`src/rtl/pkt_buf_pkg.sv`:
```
// Shared types and constants for the packet buffer controller.
package pkt_buf_pkg;

  localparam int unsigned SKID_DEPTH = 2;

  localparam int unsigned DEF_ADDR_WIDTH = 12;
  localparam int unsigned DEF_LEN_WIDTH  = 8;

  // Descriptor layout in the default configuration; the FIFO stores {sop, len} in this order.
  typedef struct packed {
    logic [DEF_ADDR_WIDTH-1:0] sop;
    logic [DEF_LEN_WIDTH-1:0]  len;
  } desc_t;

  typedef enum logic [1:0] {WIdle, WPkt, WDrop} w_state_e;
  typedef enum logic [1:0] {RIdle, RFirst, RBody} r_state_e;

endpackage

```
`src/rtl/pkt_desc_fifo.sv`:
```
// Synchronous first-word-fall-through descriptor FIFO with async reset pointers.
module pkt_desc_fifo #(
  parameter int unsigned WIDTH = 20,
  parameter int unsigned DEPTH = 64
) (
  input  logic             clk,
  input  logic             rstn,
  input  logic             push,
  input  logic [WIDTH-1:0] wdata,
  input  logic             pop,
  output logic [WIDTH-1:0] rdata,
  output logic             full,
  output logic             empty
);

  localparam int unsigned PtrW = (DEPTH > 1) ? $clog2(DEPTH) : 1;

  logic [WIDTH-1:0] mem_q [DEPTH];
  logic [PtrW-1:0]  wptr_q, rptr_q;
  logic [PtrW:0]    cnt_q;
  logic             do_push, do_pop;

  assign full    = (cnt_q == (PtrW+1)'(DEPTH));
  assign empty   = (cnt_q == '0);
  assign do_push = push & ~full;
  assign do_pop  = pop & ~empty;
  assign rdata   = mem_q[rptr_q];

  always_ff @(posedge clk) begin
    if (do_push) mem_q[wptr_q] <= wdata;
  end

  always_ff @(posedge clk or negedge rstn) begin
    if (!rstn) begin
      wptr_q <= '0;
      rptr_q <= '0;
      cnt_q  <= '0;
    end else begin
      if (do_push) wptr_q <= wptr_q + 1'b1;
      if (do_pop)  rptr_q <= rptr_q + 1'b1;
      cnt_q <= cnt_q + (PtrW+1)'(do_push) - (PtrW+1)'(do_pop);
    end
  end

endmodule

```
`src/rtl/pkt_buf_ctrl.sv`:
```
// Packet buffer sequencer: stores ingress packets via the free-list manager and
// replays them from descriptors onto the egress stream.
module pkt_buf_ctrl
  import pkt_buf_pkg::*;
#(
  parameter int unsigned DATA_WIDTH    = 256,
  parameter int unsigned ADDR_WIDTH    = 12,
  parameter int unsigned LEN_WIDTH     = 8,
  parameter int unsigned MAX_PKT_WORDS = 48,
  parameter int unsigned DESC_DEPTH    = 64
) (
  input  logic                  clk,
  input  logic                  rstn,
  input  logic [DATA_WIDTH-1:0] s_axis_tdata,
  input  logic                  s_axis_tvalid,
  input  logic                  s_axis_tlast,
  output logic                  s_axis_tready,
  output logic [DATA_WIDTH-1:0] m_axis_tdata,
  output logic                  m_axis_tvalid,
  output logic                  m_axis_tlast,
  input  logic                  m_axis_tready,
  output logic                  am_wr_en,
  output logic                  am_rd_en,
  output logic                  am_rd_first_word_en,
  output logic [ADDR_WIDTH-1:0] am_rd_pkt_sop_addr,
  input  logic [ADDR_WIDTH-1:0] am_fl_head,
  input  logic [ADDR_WIDTH-1:0] am_fl_tail_next,
  input  logic                  am_almost_full,
  output logic                  dmem_we,
  output logic [ADDR_WIDTH-1:0] dmem_waddr,
  output logic [DATA_WIDTH-1:0] dmem_wdata,
  output logic [ADDR_WIDTH-1:0] dmem_raddr,
  input  logic [DATA_WIDTH-1:0] dmem_rdata,
  output logic [31:0]           stat_pkt_cnt,
  output logic [31:0]           stat_drop_cnt,
  output logic [31:0]           stat_trunc_cnt
);

  localparam int unsigned DescW = ADDR_WIDTH + LEN_WIDTH;
  localparam logic [LEN_WIDTH-1:0] MaxLen = LEN_WIDTH'(MAX_PKT_WORDS);
  localparam logic [LEN_WIDTH-1:0] OneLen = LEN_WIDTH'(1);

  // ---------------- Write side ----------------
  w_state_e              w_state_q, w_state_d;
  logic [ADDR_WIDTH-1:0] sop_q, sop_d;
  logic [LEN_WIDTH-1:0]  len_q, len_d;
  logic                  trunc_q, trunc_d;
  logic                  tready_q;
  logic                  w_acc, wr, push, push_trunc, drop_inc;
  logic [ADDR_WIDTH-1:0] push_sop;
  logic [LEN_WIDTH-1:0]  push_len;
  logic                  desc_full, desc_empty, desc_pop;
  logic [DescW-1:0]      desc_rdata;
  logic [31:0]           pkt_cnt_q, drop_cnt_q, trunc_cnt_q;

  assign s_axis_tready = tready_q;
  assign w_acc         = s_axis_tvalid & tready_q;
  assign am_wr_en      = wr;
  assign dmem_we       = wr;
  assign dmem_waddr    = wr ? am_fl_head : '0;
  assign dmem_wdata    = wr ? s_axis_tdata : '0;

  always_comb begin
    w_state_d  = w_state_q;
    sop_d      = sop_q;
    len_d      = len_q;
    trunc_d    = trunc_q;
    wr         = 1'b0;
    push       = 1'b0;
    push_sop   = '0;
    push_len   = '0;
    push_trunc = 1'b0;
    drop_inc   = 1'b0;
    unique case (w_state_q)
      WIdle: begin
        if (w_acc) begin
          if (am_almost_full || desc_full) begin
            if (s_axis_tlast) drop_inc = 1'b1;
            else              w_state_d = WDrop;
          end else begin
            wr      = 1'b1;
            sop_d   = am_fl_head;
            len_d   = OneLen;
            trunc_d = 1'b0;
            if (s_axis_tlast) begin
              push     = 1'b1;
              push_sop = am_fl_head;
              push_len = OneLen;
            end else begin
              w_state_d = WPkt;
            end
          end
        end
      end
      WPkt: begin
        if (w_acc) begin
          // Beats past the length limit are swallowed to keep the stream aligned.
          if (len_q < MaxLen) begin
            wr    = 1'b1;
            len_d = len_q + OneLen;
          end else begin
            trunc_d = 1'b1;
          end
          if (s_axis_tlast) begin
            push       = 1'b1;
            push_sop   = sop_q;
            push_len   = len_d;
            push_trunc = trunc_d;
            w_state_d  = WIdle;
          end
        end
      end
      WDrop: begin
        if (w_acc && s_axis_tlast) begin
          drop_inc  = 1'b1;
          w_state_d = WIdle;
        end
      end
      default: w_state_d = WIdle;
    endcase
  end

  always_ff @(posedge clk or negedge rstn) begin
    if (!rstn) begin
      w_state_q   <= WIdle;
      sop_q       <= '0;
      len_q       <= '0;
      trunc_q     <= 1'b0;
      tready_q    <= 1'b0;
      pkt_cnt_q   <= '0;
      drop_cnt_q  <= '0;
      trunc_cnt_q <= '0;
    end else begin
      w_state_q <= w_state_d;
      sop_q     <= sop_d;
      len_q     <= len_d;
      trunc_q   <= trunc_d;
      tready_q  <= 1'b1;
      if (push)              pkt_cnt_q   <= pkt_cnt_q + 32'd1;
      if (drop_inc)          drop_cnt_q  <= drop_cnt_q + 32'd1;
      if (push & push_trunc) trunc_cnt_q <= trunc_cnt_q + 32'd1;
    end
  end

  assign stat_pkt_cnt   = pkt_cnt_q;
  assign stat_drop_cnt  = drop_cnt_q;
  assign stat_trunc_cnt = trunc_cnt_q;

  pkt_desc_fifo #(
    .WIDTH (DescW),
    .DEPTH (DESC_DEPTH)
  ) u_desc_fifo (
    .clk   (clk),
    .rstn  (rstn),
    .push  (push),
    .wdata ({push_sop, push_len}),
    .pop   (desc_pop),
    .rdata (desc_rdata),
    .full  (desc_full),
    .empty (desc_empty)
  );

  // ---------------- Read side ----------------
  r_state_e              r_state_q, r_state_d;
  logic [ADDR_WIDTH-1:0] rd_sop_q, rd_sop_d;
  logic [LEN_WIDTH-1:0]  rem_q, rem_d;
  logic                  inflight_q, inflight_last_q;
  logic                  issue, issue_last, credit;
  logic [2:0]            credit_sum;

  logic [SKID_DEPTH-1:0][DATA_WIDTH-1:0] skid_data_q;
  logic [SKID_DEPTH-1:0]                 skid_last_q;
  logic                                  skid_wp_q, skid_rp_q;
  logic [1:0]                            skid_occ_q;
  logic                                  skid_pop;

  assign m_axis_tvalid = (skid_occ_q != 2'd0);
  assign m_axis_tdata  = skid_data_q[skid_rp_q];
  assign m_axis_tlast  = m_axis_tvalid & skid_last_q[skid_rp_q];
  assign skid_pop      = m_axis_tvalid & m_axis_tready;

  // A slot must be free for the word issued now, counting the one still in the RAM pipe.
  assign credit_sum = {1'b0, skid_occ_q} + 3'(inflight_q) - 3'(skid_pop);
  assign credit     = (credit_sum < 3'(SKID_DEPTH));

  assign am_rd_pkt_sop_addr = rd_sop_q;

  always_comb begin
    r_state_d           = r_state_q;
    rd_sop_d            = rd_sop_q;
    rem_d               = rem_q;
    desc_pop            = 1'b0;
    issue               = 1'b0;
    issue_last          = 1'b0;
    am_rd_en            = 1'b0;
    am_rd_first_word_en = 1'b0;
    dmem_raddr          = '0;
    unique case (r_state_q)
      RIdle: begin
        if (!desc_empty && credit) begin
          desc_pop  = 1'b1;
          rd_sop_d  = desc_rdata[DescW-1 -: ADDR_WIDTH];
          rem_d     = desc_rdata[LEN_WIDTH-1:0];
          r_state_d = RFirst;
        end
      end
      RFirst: begin
        if (credit) begin
          issue               = 1'b1;
          issue_last          = (rem_q == OneLen);
          am_rd_en            = 1'b1;
          am_rd_first_word_en = 1'b1;
          dmem_raddr          = rd_sop_q;
          rem_d               = rem_q - OneLen;
          r_state_d           = issue_last ? RIdle : RBody;
        end
      end
      RBody: begin
        if (credit) begin
          issue      = 1'b1;
          issue_last = (rem_q == OneLen);
          am_rd_en   = 1'b1;
          dmem_raddr = am_fl_tail_next;
          rem_d      = rem_q - OneLen;
          if (issue_last) r_state_d = RIdle;
        end
      end
      default: r_state_d = RIdle;
    endcase
  end

  always_ff @(posedge clk or negedge rstn) begin
    if (!rstn) begin
      r_state_q       <= RIdle;
      rd_sop_q        <= '0;
      rem_q           <= '0;
      inflight_q      <= 1'b0;
      inflight_last_q <= 1'b0;
    end else begin
      r_state_q       <= r_state_d;
      rd_sop_q        <= rd_sop_d;
      rem_q           <= rem_d;
      inflight_q      <= issue;
      inflight_last_q <= issue_last;
    end
  end

  always_ff @(posedge clk or negedge rstn) begin
    if (!rstn) begin
      skid_data_q <= '0;
      skid_last_q <= '0;
      skid_wp_q   <= 1'b0;
      skid_rp_q   <= 1'b0;
      skid_occ_q  <= 2'd0;
    end else begin
      if (inflight_q) begin
        skid_data_q[skid_wp_q] <= dmem_rdata;
        skid_last_q[skid_wp_q] <= inflight_last_q;
        skid_wp_q              <= ~skid_wp_q;
      end
      if (skid_pop) skid_rp_q <= ~skid_rp_q;
      skid_occ_q <= skid_occ_q + 2'(inflight_q) - 2'(skid_pop);
    end
  end

endmodule
```
`config.mk`:
```
export PLATFORM = asap7
export DESIGN_NAME = pkt_buf_ctrl
export DESIGN_NICKNAME = d
export VERILOG_FILES = /design/src/rtl/pkt_buf_pkg.sv /design/src/rtl/pkt_desc_fifo.sv /design/src/rtl/pkt_buf_ctrl.sv
export SDC_FILE = /design/constraint.sdc
export NUM_CORES = 2
export LEC_CHECK = 0
export BUFFER_PORTS_ARGS = -buffer_cell BUFx2_ASAP7_75t_R
export CAP_MARGIN = 10
export CORE_MARGIN = 1
export CORE_UTILIZATION = 50
export CORNER = TC
export CTS_CLUSTER_DIAMETER = 10
export DETAILED_ROUTE_END_ITERATION = 8
export PLACE_DENSITY_LB_ADDON = 0.05
export SYNTH_ARGS = -nofsm -noshare
export SYNTH_HDL_FRONTEND = slang
export SYNTH_SLANG_ARGS = --single-unit
```
`constraint.sdc`:
```
# times in ps, capacitances in fF
create_clock -name clk -period 1000 [get_ports clk]
set_input_delay 100 -clock clk [delete_from_list [all_inputs] [get_ports clk]]
set_output_delay 100 -clock clk [all_outputs]
set_load 3 [all_outputs]
```
Word level (Yosys, flattened, before mapping):

Memories as Yosys holds them, arrays and structs flattened.
Index checks and enable logic that the tools add are counted.

* register bits: 681
* RAM bits: 1280
* memories kept: 1
* word-level logic and storage cells: 167
* bits in latches: 0
* memory bits (read-only): 0
* input port bits: 542

* mux-type cells: 80
* $mul: 0
* bitwise operators: 11
* magnitude comparators: 5
* shifts and indexed selects: 0
* eq/ne operators: 17
* reduce and logical (&&, ||, !) cells: 18
* divide/modulo/power cells: 0
* add/sub/neg operators: 13

Memories
* u_desc_fifo.mem_q: words 64, bits a word 20, rd ports 1, clocked after memory_dff 0, wr ports 1, line pkt_desc_fifo.sv:18 `logic [WIDTH-1:0] mem_q [DEPTH];`

Operator list (number)
* 256-bit 2-to-1 mux: 4
* 512-bit bitwise mux: 1
* 256-bit demux with 1-bit select: 1
* 32-bit by 1-bit adder with 32-bit output (second input constant): 3
* 12-bit 2-to-1 mux: 8
* 8-bit 2-to-1 mux: 8
* 12-bit one-hot mux with 2 select lines: 2
* 8-bit one-hot mux with 2 select lines: 3
* 1-bit 2-to-1 mux: 33
* 2-bit 2-to-1 mux: 12
* 2-bit inequality test (second input constant): 10
* 6-bit by 1-bit adder with 6-bit output (second input constant): 2
* 2-bit one-hot mux with 3 select lines: 2
* 8-bit by 1-bit adder with 8-bit output (second input constant): 1
* 8-bit by 1-bit == test with 1-bit output (second input constant): 1
* 8-bit by 6-bit less-than comparator with 1-bit output (second input constant): 1
* 1-bit one-hot mux with 2 select lines: 4
* 4-bit AND reduction: 2
* 8-bit by 1-bit subtractor with 8-bit output (second input constant): 1
* 7-bit by 1-bit adder with 7-bit output: 1
* 7-bit == test (second input constant): 1
* 7-bit logical NOT: 1
* 7-bit by 1-bit subtractor with 7-bit output: 1
* 1-bit AND: 6
* other kinds (22): 35

Depth between registers and ports, before layout:

* depth in word-level cells: 9
* mapped depth: 11

Cells and area by module:

A second synthesis with hierarchy kept.

* cell total of the unflattened synthesis: 10341
* area, all modules: 1379.078 um^2

By module, submodules not included
* pkt_desc_fifo: area each 884.700 um^2, cells an instance 6821, times used 1
* pkt_buf_ctrl: area each 494.379 um^2, cells an instance 3520, times used 1

Least setup slack after synthesis:

OpenSTA, ideal clock, no wires.

* path type: reg2out
* start: register u_desc_fifo.cnt_q[1]
* end: output dmem_wdata[236]
* data required time: 900.0 ps
* buffers on the path: 3
* setup slack: 559.1 ps
* arrival: 340.9 ps
* stages on the path, launching flop included: 9
* cells stage by stage: DFFASRHQNx1 AND5x1 AO31x2 AO21x1 BUFx2 INVx1 BUFx2 BUFx2 AND3x1

* longest elaborated chain between the ends: 6

Ends and longest elaborated chain
* start: declaration: line pkt_desc_fifo.sv:20 `logic [PtrW:0] cnt_q;`
* start signal: assignment: line pkt_desc_fifo.sv:41 `cnt_q <= cnt_q + (PtrW+1)'(do_push) - (PtrW+1)'(do_pop);`
* 7-bit == test: line pkt_desc_fifo.sv:23 `assign full = (cnt_q == (PtrW+1)'(DEPTH));`
* 1-bit logical OR: line pkt_buf_ctrl.sv:77 `if (am_almost_full || desc_full) begin`
* 1-bit 2-to-1 mux: line pkt_buf_ctrl.sv:77
* 1-bit 2-to-1 mux: line pkt_buf_ctrl.sv:76 `if (w_acc) begin`
* 1-bit one-hot mux with 2 select lines: line pkt_buf_ctrl.sv:74 `unique case (w_state_q)`
* 256-bit 2-to-1 mux: line pkt_buf_ctrl.sv:61 `assign dmem_wdata = wr ? s_axis_tdata : '0;`
* end: declaration: line pkt_buf_ctrl.sv:31 `output logic [DATA_WIDTH-1:0] dmem_wdata,`

Every way passes these cells.

Final worst setup path:

* start: register u_desc_fifo.cnt_q[1]
* end: output dmem_wdata[75]

Same word-level chain as after synthesis.

==> results.sh <==
export IMPL_status="complete, but fails checks"
export IMPL_violations="max-slew violations"
export IMPL_p_per_area_mw_per_mm2=6470
export IMPL_grt_pass1_wl_microns=52200
export IMPL_hold_end="skid_data_q[194]"
export IMPL_rows=194
export IMPL_timing_setup_tns_ps=0
export IMPL_hold_depth=3
export IMPL_yosysWarnings=1
export IMPL_hold_violations=0
export IMPL_reg2reg_depth=10
export IMPL_drive_above_1_share_pct=36.4
export IMPL_dpl_cell_count=12200
export IMPL_syn_inst=10600
export IMPL_start_kind="flip-flop"
export IMPL_crit_type="flip-flop to primary output"
export IMPL_r2r_start="u_desc_fifo.rptr_q[1]"
export IMPL_dieArea_sq_mm=0.00298
export IMPL_final_setup_viol_count=0
export IMPL_worstPathCellList="AND5x1 > AO31x2 > AO21x1 > INVx4 > BUFx3 > AND3x1 > BUFx2"
export IMPL_dpl_hpwl_microns=22500
export IMPL_fin_total_pwr_mw=10.0
export IMPL_coreArea_sq_mm=0.00275
export IMPL_mostFrequentLayoutCell="NAND2x1"
export IMPL_antenna_cells=0
export IMPL_arrival_ps=621
export IMPL_area_growth_pct=12.3
export IMPL_syn_area_per_cell_sq_um=0.131
export IMPL_placed_cell_area_sq_mm=0.00146
export IMPL_avgRoutedWirePerCell_microns=2.81
export IMPL_slew_headroom_pct=-11.2
export IMPL_drv_cap=0
export IMPL_drt_iter0_drc=2370
export IMPL_finalCriticalPeriod_ps=721
export IMPL_initial_core_util_pct=50.3
export IMPL_r2r_setup_slack_ps=327
export IMPL_hold_class="primary input to flip-flop"
export IMPL_die_y_microns=54.6
export IMPL_holdCritStartpoint="dmem_rdata[194]"
export IMPL_synth_cell_types=41
export IMPL_gp_congestion=0.688
export IMPL_slowest_stage="DFFASRHQNx1"
export IMPL_nFillCells=14200
export IMPL_clk_path_buf_depth=3
export IMPL_drt_first_pass_iters=7
export IMPL_cp_required_ps=900
export IMPL_cts_tree="built"
export IMPL_cts_sinks=1961
export IMPL_r2r_end="am_rd_pkt_sop_addr[4]"
export IMPL_fin_area_sq_mm=0.00155
export IMPL_setup_ws_ps=279
export IMPL_finClkSkew_ps=16.7
export IMPL_place_ws_ps=414
export IMPL_synth_seq_cells=1961
export IMPL_grt_overflow_total=0
export IMPL_syn_area_sq_mm=0.00138
export IMPL_cp_end_kind="primary output"
export IMPL_rsz0062_at_grt="no"
export IMPL_h_tree_depth=3
export IMPL_grt_pass1_vias=87900
export IMPL_die_w_microns=54.6
export IMPL_synth_async_reset_ratio_pct=34.7
export IMPL_yosysSeqAreaShare_pct=45.6
export IMPL_worstMarginPinSlew_ps=356
export IMPL_clkLatencyLatePin_ps=113
export IMPL_vias=101000
export IMPL_grt_max_degree=193
export IMPL_clock_fmax_mhz=1390
export IMPL_cp_max_fo=102
export IMPL_fin_cells=12700
export IMPL_synth_ff_type="DFFHQNx1"
export IMPL_period_share_pct=72.1
export IMPL_whs_ps=26.0
export IMPL_cts_buffers=116
export IMPL_slowest_delay_ps=87
export IMPL_io_pins=1193
export IMPL_regArea_sq_um=631
export IMPL_slew_violations=174
export IMPL_ir_worst_vdd_uv=3460
export IMPL_via_per_inst=7.92
export IMPL_path_clk_slew_ps=18
export IMPL_drt_antenna_violating_nets=0
export IMPL_wl_microns=35800
export IMPL_root_buffer="BUFx16f"
export IMPL_ctsResizeCount=0
export IMPL_drc_errors=0
export IMPL_final_util_pct=56.5
export IMPL_grt_usage_pct=13.8
export IMPL_nNetsFinal=12600
export IMPL_multi_input_area_sq_um=640
export IMPL_p_leak_nw=1280
export IMPL_layout_common_cells="NAND2x1, OA21x2, BUFx2"
export IMPL_numPortBuffers=1192
==> critical path, delay by kind of cell (launching register included) <==
family                 cells  cell delay, ps
AND/OR/NAND/NOR            2             109
buffers and inverters      3             140
flip-flops                 1              87
AO/OA/AOI/OAI              2              86
==> repair_timing <==
item | CTS | global route
hold endpoints to repair | 308 | 0
hold buffers | 271 | 0
setup buffers | 0 | 0
setup endpoints to repair | 0 | 0
==> metal layers <==
metal	routed length [microns]	up-vias	global-route usage [%]	part of all wire, %
M7	69	-	0.227	0.19
M6	12	20	0.0267	0.034
M5	1030	22	2.63	2.9
M4	4120	840	3.86	11
M3	16900	6432	27.7	47
M2	13600	56800	33.4	38
M1	-	36900	-	-
==> cell usage after synthesis (35+ instances only) <==
library cell | n | area (sq um)
OR3x1 | 333 | 29.1
OA211x2 | 607 | 70.8
XNOR2x2 | 94 | 15.1
BUFx2 | 873 | 63.6
NAND2x1 | 2118 | 185
NOR2x1 | 329 | 28.8
AND2x2 | 314 | 27.5
AND3x1 | 373 | 32.6
OA21x2 | 1512 | 154
AO21x1 | 723 | 63.2
AO33x2 | 35 | 5.10
OR5x1 | 49 | 5.72
DFFHQNx1 | 1280 | 373
OR4x1 | 66 | 6.74
INVx1 | 1015 | 44.4
DFFASRHQNx1 | 681 | 258
==> where the power goes <==
part | total [mW] | internal, mW | switching (mW)
clock | 2.24 | 1.34 | 0.901
sequential | 3.46 | 3.07 | 0.390
combinational | 4.35 | 2.11 | 2.24
==> cells by family (layout without fill, tap and decap cells) <==
group / Yosys count / in the layout / share of synthesized area, %
and+or+nand+nor: 3632 / 3632 / 23.2
AOI/OAI and AO/OA: 2956 / 2956 / 21.9
DFF: 1961 / 1961 / 45.6
buffers and inverters: 1927 / 2831 / 8.08
xor gates and xnor gates: 98 / 98 / 1.14
adders and majority gates: 1 / 1 / 0.0148
other: 1 / 682 / 0.00316
==> area by class of cell <==
cell class | count | share of cell area (%)
Sequential cell | 1961 | 40.6
Timing Repair Buffer | 1595 | 7.91
Tap cell | 584 | 1.10
Clock inverter | 59 | 0.585
Clock buffer | 160 | 3.76
Multi-Input combinational cell | 6687 | 41.2
Inverter | 1017 | 2.88
Tie cell | 682 | 1.92
==> how the worst max path moves through the flow <==
stage                                           to  slack [ps]  cells after the start                  from
final                               dmem_wdata[75]         279                      7  u_desc_fifo.cnt_q[1]
after global routing                dmem_wdata[56]         274                      7  u_desc_fifo.cnt_q[1]
after CTS                           dmem_wdata[93]         291                      7  u_desc_fifo.cnt_q[1]
after detailed placement  u_desc_fifo.mem_q[30][8]         414                      9        am_almost_full
after global placement    u_desc_fifo.mem_q[30][8]         416                      9        am_almost_full
after floorplan                    dmem_wdata[236]         559                      8  u_desc_fifo.cnt_q[1]
==> registers in the layout, indices dropped and copies added, names as in the netlist, 12 cells and up <==
signal              cells
am_rd_pkt_sop_addr     12
skid_data_q           512
sop_q                  12
stat_drop_cnt          32
stat_pkt_cnt           32
stat_trunc_cnt         32
u_desc_fifo.mem_q    1280
Power figures use the tool's default switching activity.
